[src/rtl/alu_serial_pkg.sv]
// Shared opcode and state encodings for the digit-serial ALU.
package alu_serial_pkg;

    localparam logic [1:0] OP_NAND = 2'b00;
    localparam logic [1:0] OP_XOR  = 2'b01;
    localparam logic [1:0] OP_ADD  = 2'b10;
    localparam logic [1:0] OP_SUB  = 2'b11;

    typedef enum logic [1:0] {
        ST_IDLE = 2'd0,
        ST_RUN  = 2'd1,
        ST_DONE = 2'd2
    } state_e;

endpackage

[src/rtl/alu_serial_digit.sv]
// One DIGIT-wide ALU slice; ripple carry for ADD/SUB, carry forced to 0 for logic ops.
module alu_digit
    import alu_serial_pkg::*;
#(
    parameter int DIGIT = 4
) (
    input  logic [DIGIT-1:0] a,
    input  logic [DIGIT-1:0] b,
    input  logic [1:0]       op,
    input  logic             cin,
    output logic [DIGIT-1:0] y,
    output logic             cout
);

    always_comb begin : ripple
        logic [DIGIT-1:0] b_eff;
        logic             c;
        b_eff = (op == OP_SUB) ? ~b : b;
        c     = cin;
        y     = '0;
        cout  = 1'b0;
        case (op)
            OP_NAND: y = ~(a & b);
            OP_XOR:  y = a ^ b;
            default: begin
                for (int i = 0; i < DIGIT; i++) begin
                    y[i] = a[i] ^ b_eff[i] ^ c;
                    c    = (a[i] & b_eff[i]) | (c & (a[i] ^ b_eff[i]));
                end
                cout = c;
            end
        endcase
    end

endmodule

[src/rtl/alu_serial.sv]
// Digit-serial ALU: accepts one operation in IDLE, processes one DIGIT slice per
// cycle in RUN, and holds the result in DONE until the consumer takes it.
module alu_serial
    import alu_serial_pkg::*;
#(
    parameter int WIDTH = 8,
    parameter int DIGIT = 4
) (
    input  logic             clk,
    input  logic             rst_n,
    input  logic             in_valid,
    output logic             in_ready,
    input  logic [WIDTH-1:0] a,
    input  logic [WIDTH-1:0] b,
    input  logic [1:0]       op,
    output logic             out_valid,
    input  logic             out_ready,
    output logic [WIDTH-1:0] y,
    output logic             c_out,
    output logic             zero
);

    localparam int NDIG = WIDTH / DIGIT;
    localparam int IDXW = (NDIG > 1) ? $clog2(NDIG) : 1;
    localparam logic [IDXW-1:0] LAST_IDX = IDXW'(NDIG - 1);

    generate
        if (WIDTH % DIGIT != 0) begin : g_bad_digit
            $error("alu_serial: WIDTH must be a multiple of DIGIT");
        end
    endgenerate

    state_e            state_q, state_d;
    logic [IDXW-1:0]   idx_q, idx_d;
    logic              carry_q, carry_d;
    logic [WIDTH-1:0]  a_q, a_d, b_q, b_d;
    logic [1:0]        op_q, op_d;
    logic [WIDTH-1:0]  y_q, y_d;
    logic              c_out_q, c_out_d;
    logic              zero_q, zero_d;

    logic [DIGIT-1:0]  a_dig, b_dig, dig_y;
    logic              dig_cout;

    assign a_dig = a_q[int'(idx_q)*DIGIT +: DIGIT];
    assign b_dig = b_q[int'(idx_q)*DIGIT +: DIGIT];

    alu_digit #(.DIGIT(DIGIT)) u_digit (
        .a    (a_dig),
        .b    (b_dig),
        .op   (op_q),
        .cin  (carry_q),
        .y    (dig_y),
        .cout (dig_cout)
    );

    always_comb begin
        state_d = state_q;
        idx_d   = idx_q;
        carry_d = carry_q;
        a_d     = a_q;
        b_d     = b_q;
        op_d    = op_q;
        y_d     = y_q;
        c_out_d = c_out_q;
        zero_d  = zero_q;
        case (state_q)
            ST_IDLE: begin
                if (in_valid) begin
                    a_d     = a;
                    b_d     = b;
                    op_d    = op;
                    idx_d   = '0;
                    carry_d = (op == OP_SUB);
                    state_d = ST_RUN;
                end
            end
            ST_RUN: begin
                y_d[int'(idx_q)*DIGIT +: DIGIT] = dig_y;
                carry_d = dig_cout;
                idx_d   = idx_q + 1'b1;
                // Flags are committed only with the final digit so they always describe a whole result.
                if (idx_q == LAST_IDX) begin
                    c_out_d = dig_cout;
                    zero_d  = (y_d == '0);
                    state_d = ST_DONE;
                end
            end
            ST_DONE: begin
                if (out_ready) state_d = ST_IDLE;
            end
            default: state_d = ST_IDLE;
        endcase
    end

    always_ff @(posedge clk) begin
        if (!rst_n) begin
            state_q <= ST_IDLE;
            idx_q   <= '0;
            carry_q <= 1'b0;
            a_q     <= '0;
            b_q     <= '0;
            op_q    <= OP_NAND;
            y_q     <= '0;
            c_out_q <= 1'b0;
            zero_q  <= 1'b0;
        end else begin
            state_q <= state_d;
            idx_q   <= idx_d;
            carry_q <= carry_d;
            a_q     <= a_d;
            b_q     <= b_d;
            op_q    <= op_d;
            y_q     <= y_d;
            c_out_q <= c_out_d;
            zero_q  <= zero_d;
        end
    end

    assign in_ready  = (state_q == ST_IDLE);
    assign out_valid = (state_q == ST_DONE);
    assign y         = y_q;
    assign c_out     = c_out_q;
    assign zero      = zero_q;

endmodule

[config.mk]
export PLATFORM = asap7
export DESIGN_NAME = alu_serial
export DESIGN_NICKNAME = d
export VERILOG_FILES = /design/src/rtl/alu_serial_pkg.sv /design/src/rtl/alu_serial_digit.sv /design/src/rtl/alu_serial.sv
export SDC_FILE = /design/constraint.sdc
export NUM_CORES = 1
export LEC_CHECK = 0
export BUFFER_PORTS_ARGS = -buffer_cell BUFx2_ASAP7_75t_R
export CAP_MARGIN = 10
export CORE_MARGIN = 1
export CORE_UTILIZATION = 60
export CORNER = TC
export DETAILED_ROUTE_END_ITERATION = 7
export PLACE_DENSITY = 0.86
export SLEW_MARGIN = 5
export SYNTH_ARGS = -nofsm -noshare
export SYNTH_HDL_FRONTEND = slang
export SYNTH_HIERARCHICAL = 1
export SYNTH_MINIMUM_KEEP_SIZE = 0
export SYNTH_SLANG_ARGS = --single-unit
[constraint.sdc]
# times in ps, capacitances in fF
create_clock -name clk -period 1470 [get_ports clk]
set_clock_uncertainty 20 [all_clocks]
set_input_delay 73.5 -clock clk [delete_from_list [all_inputs] [get_ports clk]]
set_output_delay 73.5 -clock clk [all_outputs]
set_load 10 [all_outputs]
==> results.json, run 1 <==
{
  "vias": 1693,
  "yosys_warnings": 33,
  "synth_nets": 215,
  "placed_cells": 256,
  "postLayoutCellArea_um2": 27.7,
  "drive_gt1_share_pct": 43.1,
  "ys_ff_latch": 32,
  "first_iter_violations": 38,
  "grt_pass1_wl_um": 708,
  "synth_top_cell_by_area": "DFFHQNx1",
  "p_sw_share_pct": 31.4,
  "max_freq_mhz": 1900,
  "clkPwrFrac_pct": 27.1,
  "core-area_um2": 38.9,
  "viasPerCell": 6.41,
  "portBuffers": 33,
  "cp.buffers_inverters": 2,
  "clkSlewWorstSetupHoldPaths_ps": 32,
  "critical_path_required_ps": 1487,
  "wl_um": 418,
  "cp_max_fo": 19,
  "crit_arrival_ps": 543,
  "cp_top_family": "adder cells",
  "tightest_slew_ps": 148,
  "final.setup.tns_ps": 0,
  "final_util_pct": 71.1,
  "synth.area.top_cells": "DFFHQNx1, OA211x2, NAND2x1, INVx1, OA21x2",
  "slew_viol_final": 0,
  "grt_max_degree": 30,
  "synth-async-reset-ratio_pct": 0,
  "fin_hold_ws_ps": 24.2,
  "drc": 0,
  "cts_resized": 0,
  "finalWorstSetupSlack_ps": 944,
  "grt_setup_unrepaired": "false",
  "initial_core_util_pct": 62.0,
  "power_density_nw_per_um2": 2560,
  "cts_buffers": 5,
  "die_area_um2": 69.6,
  "cp_slowest_cell": "DFFHQNx1",
  "avgSynthCellArea_um2": 0.128,
  "htree_levels": 2,
  "synthTopCellsByCount": "DFFHQNx1, INVx1, NAND2x1, OA211x2, OA21x2",
  "end_kind": "register",
  "synth.top_cell.area_share_pct": 38.7,
  "ys_seq_area_share_pct": 38.7,
  "hold_class": "in2reg",
  "pwr-share-seq_pct": 42.7,
  "switching_power_mw": 0.0223,
  "post-place-ws_ps": 947,
  "wl_per_cell_um": 1.58,
  "r2r_cells": 13,
  "die_height_um": 8.34,
  "p_total_mw": 0.0709,
  "cp-start-kind": "register",
  "placed_area_um2": 26.8,
  "max_cap_viol_count": 0,
  "area_growth_pct": 14.6,
  "finalSetupViolations": 0,
  "syn-cell-area_um2": 24.1,
  "finalHoldViolCount": 0,
  "drtAntennaViolNets": 0,
  "synth_cell_types": 21,
  "ys.flop_type": "DFFHQNx1",
  "clock-root-buffer": "BUFx2",
  "routabilityCongestion": 0.481,
  "clk_path_buf_depth": 2,
  "grt_pass1_vias": 1675,
  "criticalPathCategory": "reg2reg",
  "pwr-share-comb_pct": 30.2,
  "clkSinkCount": 32,
  "hpwl_um": 325,
  "final_cell_count_no_fill": 264,
  "crit_chain": "NAND2x1, OA21x2, XNOR2x2, FAx1, INVx1, FAx1, INVx1, FAx1, FAx1, AO22x2, OR4x1, OR3x1, AOI21x1",
  "status": "completed",
  "cts_setup_buffers": 0,
  "p_leak_nw": 22.7,
  "ctsHoldBuffers": 0,
  "maxSlewHeadroom_pct": 53.7,
  "cts_tree": "done",
  "die_x_um": 8.34,
  "critPathMaxStageDelay_ps": 112,
  "pin_count": 34,
  "gr-total-overflow": 0,
  "path_depth": 13,
  "period_share_pct": 35.8,
  "antennaDiodeCount": 0,
  "rows": 23,
  "crit_top_cell": "FAx1",
  "ir_worst_vdd_mv": 0.840,
  "fin_nets": 243,
  "grt_usage_pct": 8.05,
  "dr.pass1.iters": 3,
  "synth_cells": 189,
  "whs_path_depth": 3,
  "min_period_ps": 526,
  "reg2reg_slack_ps": 944,
  "internal_power_mw": 0.0486,
  "clk_latency_ps": 51
}
state kept, by name, indices dropped and copies added (netlist names):
| name | flops |
|---|---|
| c_out | 1 |
| idx_q | 1 |
| y | 8 |
| state_q | 2 |
| a_q | 8 |
| b_q | 8 |
| zero | 1 |
| op_q | 2 |
| carry_q | 1 |
per-layer routing:
layer,track usage [%],wire length [um],vias up
M7,0,0,-
M6,0,0,0
M5,3.30,20,0
M4,3.81,39,20
M3,17.1,213,94
M2,15.1,145,906
M1,-,-,673
path summary, 6_finish.rpt:
path | startpoint | endpoint
max | idx_q | zero
max reg2reg | idx_q | zero
min | out_ready | state_q[1]
min reg2reg | zero | zero
tightest hold or removal path, cell delays in order:
cell	delay, ps
BUFx2	13
OR3x1	16
AOI21x1	9
power groups by stage:
stage	logic [mW]	registers [mW]	clock network (mW)
global route	0.0223	0.0304	0.0199
CTS	0.0214	0.0303	0.0192
detailed placement	0.0213	0.0314	0
floorplan	0.0194	0.0308	0
finish	0.0214	0.0303	0.0192
global placement	0.0208	0.0313	0
cell type report:
class	count	area (um^2)
Inverter	32	1.40
Tap cell	46	1.34
Clock buffer	8	0.889
Timing Repair Buffer	33	2.41
Sequential cell	32	9.33
Multi-Input combinational cell	113	12.3
Fill cell	210	11.2
cells in the final DEF, fill, tap and decap left out, drive strengths merged:
master,Yosys,layout
FA,4,4
AOI21,7,7
BUF,12,41
XOR2,1,1
OR4,2,2
NOR2,1,1
AO22,4,4
DFFHQN,32,32
XNOR2,3,3
INV,32,32
AO21,11,11
NAND2,29,29
AND2,3,3
OR3,8,8
OA21,13,13
OA211,27,27
cells by family after synthesis:
family | count (synthesis) | share of synthesized area (%)
xor+xnor | 4 | 2.72
fa+ha+maj | 4 | 3.38
simple gates | 43 | 16.5
flops | 32 | 38.7
compound gates | 62 | 28.3
buf+inv | 44 | 10.4
Note: power is estimated with default switching activity, not from simulation.
==> run 2, diff against run 1 <==
- CORE_UTILIZATION: 60 -> 50
- PLACE_DENSITY: 0.86 -> 0.77
- clock period: 1470 -> 430 ps (I/O delays scaled with it)
==> run 2 against run 1 <==
The flow now finishes with violations (negative setup slack). Flip-flop and latch count stayed put. Total power grew to 3.1 times the previous value. Sequential power grew to 3.4 times the previous value. Critical endpoint unchanged. Register-to-register slack worse by 960 ps. Count of clock-buffer cells in the layout is 3 lower. Final area is 11% higher. Final cell count is 18% higher. Largest cell class unchanged. Clock power is 96% higher. Via count is 5.6% higher. Fmax is 18% higher. Combinational power grew to 3.9 times the previous value. Die area is 15% higher.
==> results.json, run 2 (synthesis results as in run 1) <==
{
  "status": "complete, but fails checks",
  "violations": "negative setup slack",
  "initial_core_util_pct": 51.7,
  "drc": 0,
  "cp_max_fo": 4,
  "core-area_um2": 46.7,
  "htree_levels": 2,
  "max_freq_mhz": 2230,
  "clk_latency_ps": 49,
  "critPathMaxStageDelay_ps": 66,
  "power_density_nw_per_um2": 7230,
  "ir_worst_vdd_mv": 1.49,
  "gr-total-overflow": 0,
  "cts_resized": 0,
  "routabilityCongestion": 0.483,
  "crit_chain": "NAND2x1, OA21x2, XNOR2x2, FAx1, INVx1, FAx1, INVx1, FAx1, FAx1, AO22x2, OR4x1, OR3x1, AOI21x1",
  "hpwl_um": 303,
  "cp-start-kind": "register",
  "min_period_ps": 448,
  "vias": 1787,
  "maxSlewHeadroom_pct": 64.6,
  "finalHoldViolCount": 0,
  "die_height_um": 8.95,
  "max_cap_viol_count": 0,
  "clk_path_buf_depth": 2,
  "cp_slowest_cell": "DFFHQNx1",
  "fin_nets": 290,
  "r2r_cells": 13,
  "finalWorstSetupSlack_ps": -17.6,
  "viasPerCell": 5.73,
  "period_share_pct": 104,
  "final_common_cell": "BUFx2",
  "first_iter_violations": 41,
  "cts_tree": "done",
  "tightest_slew_ps": 113,
  "end_kind": "register",
  "critical_path_required_ps": 445,
  "grt_usage_pct": 7.50,
  "grt_pass1_vias": 1750,
  "hold_class": "in2reg",
  "finalSetupViolations": 1,
  "portBuffers": 33,
  "grt_setup_unrepaired": "true",
  "slew_viol_final": 0,
  "clock-root-buffer": "BUFx2",
  "crit_arrival_ps": 462,
  "die_area_um2": 80.0,
  "pin_count": 34,
  "grt_pass1_wl_um": 746,
  "p_total_mw": 0.223,
  "rows": 25,
  "cts_setup_buffers": 0,
  "whs_path_depth": 5,
  "clkSlewWorstSetupHoldPaths_ps": 26,
  "dr.pass1.iters": 2,
  "fin_hold_ws_ps": 6.63,
  "p_leak_nw": 25.8,
  "clkSinkCount": 32,
  "crit_top_cell": "FAx1",
  "cts_buffers": 5,
  "wl_per_cell_um": 1.41,
  "layout_common_cells": "BUFx2, INVx1, DFFHQNx1, NAND2x1, OA211x2",
  "grt_max_degree": 30,
  "drtAntennaViolNets": 0,
  "wl_um": 440,
  "die_x_um": 8.95,
  "antennaDiodeCount": 0,
  "drive_gt1_share_pct": 52.7,
  "area_growth_pct": 27.7,
  "criticalPathCategory": "reg2reg",
  "post-place-ws_ps": -19.4
}
[run 2: cell types whose count changed in the layout (fill, tap and decap cells not counted)]
cell	delta
BUFx10	-2
BUFx2	+38
BUFx3	+9
BUFx4f	-1
[run 2: final timing paths]
check	endpoint	startpoint	slack (ps)
worst max-delay path	zero	idx_q	-18
worst min-delay path	state_q[1]	out_ready	7
worst max register to register	zero	idx_q	-18
worst min register to register	zero	zero	50
[run 2: worst max-delay path: cells and delay by family, from the launching register on]
kind | cells | cell delay [ps]
AOI/OAI and AO/OA | 3 | 71
xor gates and xnor gates | 1 | 37
adders and majority gates | 4 | 124
buffers and inverters | 2 | 34
DFF | 1 | 66
and+or+nand+nor | 3 | 81
[run 2: what timing repair did]
item                       4_1_cts  5_1_grt
setup endpoints to repair        1        1
hold endpoints to repair        19        1
hold buffers                    37        1
[run 2: area by class of cell]
cell class	count	area [um^2]
multi-input combinational	113	12.3
sequential	32	9.33
inverter	32	1.40
fill	266	15.8
clock buffer	5	0.365
timing repair buffer	80	5.96
tap	50	1.46
[run 2: metal layers]
| layer | vias to the layer above | wire, um | track usage (%) |
|---|---|---|---|
| M4 | 24 | 34 | 3.73 |
| M5 | 0 | 20 | 2.86 |
| M6 | 0 | 0 | 0 |
| M7 | - | 0 | 0 |
| M2 | 923 | 163 | 14.2 |
| M3 | 75 | 222 | 15.7 |
| M1 | 765 | - | - |
[run 2: power breakdown]
group | switching (mW) | internal (mW)
Sequential | 0.00474 | 0.0976
Combinational | 0.0423 | 0.0405
Clock | 0.0258 | 0.0120
Total | 0.0728 | 0.150
[run 2: through the flow]
| stage | instances | cell area (um^2) | util [%] | setup TNS, ps |
|---|---|---|---|---|
| final | 312 | 30.8 | 66.0 | -17.6 |
| after global routing | 312 | 30.8 | 66.0 | -31.2 |
| after CTS | 311 | 30.7 | 65.9 | -19.9 |
| after detailed placement | 269 | 27.7 | 59.3 | -19.4 |
| after global placement | 269 | 27.7 | 59.3 | -11.6 |
| after floorplan | 189 | 24.3 | - | -27.8 |
==> run 3, diff against run 2 <==
--- a/config.mk
+++ b/config.mk
@@ -7,8 +7,8 @@
 export LEC_CHECK = 0
-export BUFFER_PORTS_ARGS = -buffer_cell BUFx2_ASAP7_75t_R
 export CAP_MARGIN = 10
 export CORE_MARGIN = 1
-export CORE_UTILIZATION = 50
+export CORE_UTILIZATION = 56
 export CORNER = TC
 export DETAILED_ROUTE_END_ITERATION = 7
+export DONT_BUFFER_PORTS = 1
 export PLACE_DENSITY = 0.77
==> constraint.sdc (replaced) <==
# times in ps, capacitances in fF
create_clock -name clk -period 430 [get_ports clk]
set_clock_uncertainty 20 [all_clocks]
set_input_delay 64.5 -clock clk [delete_from_list [all_inputs] [get_ports clk]]
set_output_delay 64.5 -clock clk [all_outputs]
set_load 10 [all_outputs]
==> run 3 against run 2 <==
The run still ends with negative setup slack unresolved. Worst setup slack worse by 8.2 ps. Combinational power down 15%. Critical path type unchanged. Flip-flop and latch count unchanged. Fmax down 1.8%. Final cell count down 22%. Largest cell class unchanged. Die area down 8.4%.
==> results.json, run 3 (synthesis results as in run 1) <==
{
  "die_height_um": 8.56,
  "criticalPathCategory": "reg2reg",
  "max_freq_mhz": 2190,
  "die_area_um2": 73.3,
  "cp_max_fo": 4,
  "critical_path_required_ps": 447,
  "min_to": "a_q[1]",
  "finalSetupViolations": 1,
  "end_kind": "register",
  "gr-total-overflow": 0,
  "clkPwrFrac_pct": 22.1,
  "pwr-share-comb_pct": 31.7,
  "layout_common_cells": "INVx1, DFFHQNx1, NAND2x1, OA211x2, OA21x2",
  "cp-start-kind": "register",
  "finalHoldViolCount": 0,
  "rows": 24,
  "portBuffers": 0,
  "dr.pass1.iters": 2,
  "postLayoutCellArea_um2": 25.8,
  "pwr-share-seq_pct": 46.2,
  "nFillCells": 242,
  "clk_path_buf_depth": 2,
  "crit_arrival_ps": 472,
  "fin_nets": 219,
  "max_cap_viol_count": 0,
  "use_m2_pct": 13.9,
  "viasPerCell": 6.43,
  "tightest_slew_ps": 107,
  "r2r_cells": 13,
  "die_x_um": 8.56,
  "antennaDiodeCount": 0,
  "grt_setup_unrepaired": "true",
  "clock-root-buffer": "BUFx2",
  "p_total_mw": 0.221,
  "final_cell_count_no_fill": 242,
  "final_util_pct": 61.0,
  "p_sw_share_pct": 32.4,
  "internal_power_mw": 0.150,
  "reg2reg_slack_ps": -26,
  "whs_path_depth": 1,
  "grt_max_degree": 30,
  "initial_core_util_pct": 57.0,
  "clkSinkCount": 32,
  "fin_hold_ws_ps": 4.82,
  "finalWorstSetupSlack_ps": -25.8,
  "min_period_ps": 456,
  "grt_pass1_vias": 1507,
  "placed_area_um2": 25.1,
  "hold_class": "in2reg",
  "use_m3_pct": 14.0,
  "vias": 1555,
  "period_share_pct": 106,
  "use_m4_pct": 3.84,
  "reg2reg_from": "idx_q",
  "drc": 0,
  "cts_resized": 0,
  "routabilityCongestion": 0.509,
  "cts_tree": "done",
  "globalRoute.busiestLayer": "M3",
  "cts_setup_buffers": 0,
  "grt_pass1_wl_um": 668,
  "drive_gt1_share_pct": 36.1,
  "power_density_nw_per_um2": 8570,
  "clkSlewWorstSetupHoldPaths_ps": 30,
  "p_leak_nw": 20.6,
  "cts_buffers": 5,
  "final.setup.tns_ps": -25.8,
  "worst_r2r_endpoint": "zero",
  "htree_levels": 2,
  "status": "complete, but fails checks",
  "drtAntennaViolNets": 0,
  "maxSlewHeadroom_pct": 66.5,
  "wl_um": 400,
  "post-place-ws_ps": -25.8,
  "violations": "negative setup slack",
  "hpwl_um": 308,
  "ir_worst_vdd_mv": 1.27,
  "core-area_um2": 42.3,
  "pin_count": 34,
  "hold_start": "a[1]",
  "first_iter_violations": 20,
  "switching_power_mw": 0.0717,
  "grt_usage_pct": 7.13,
  "clk_latency_ps": 51,
  "wl_per_cell_um": 1.65,
  "slew_viol_final": 0,
  "placed_cells": 233,
  "area_growth_pct": 7.01
}
run 3: changes by cell type in the layout (fill, tap and decap cells not counted):
cell,before,now
BUFx4f,0,1
BUFx2,76,8
BUFx3,9,8
run 3: layer usage:
layer,routed length (um),up-vias
M7,0,-
M6,0,0
M5,16,0
M4,37,22
M3,198,87
M2,147,820
M1,-,626
run 3: how the worst max path moves through the flow:
stage               startpoint  endpoint  slack (ps)  cells after the start
floorplan                idx_q      zero         -28                     14
global placement         idx_q      zero         -16                     13
detailed placement       idx_q      zero         -26                     13
CTS                      idx_q      zero         -27                     13
global route             idx_q      zero         -38                     13
finish                   idx_q      zero         -26                     13
run 3: layout make-up:
type	count	area [um^2]	share of cell area, %
multi-input cells	113	12.3	47.6
flip-flops and latches	32	9.33	36.1
inverters	32	1.40	5.42
well taps	48	1.40	5.42
repair buffers	9	0.773	2.99
clock buffers	8	0.627	2.43
run 3: worst max-delay path, stage by stage (launching register included):
cell and delay, ps:
DFFHQNx1 68, NAND2x1 17, OA21x2 28, XNOR2x2 39, FAx1 21, INVx1 18, FAx1 22, INVx1 17
FAx1 33, FAx1 47, AO22x2 34, OR4x1 33, OR3x1 32, AOI21x1 12
run 3: repair_timing:
| action | CTS | global route |
|---|---|---|
| setup endpoints to repair | 1 | 1 |
| gates cloned | 0 | 0 |
| hold buffers | 1 | 0 |
| endpoints found under the hold margin | 1 | 0 |
run 3: power by group through the flow:
stage | Clock [mW] | Combinational (mW) | Sequential (mW)
floorplan | 0 | 0.0671 | 0.105
global placement | 0 | 0.0686 | 0.106
detailed placement | 0 | 0.0699 | 0.106
CTS | 0.0495 | 0.0703 | 0.102
global route | 0.0524 | 0.0732 | 0.103
finish | 0.0490 | 0.0701 | 0.102
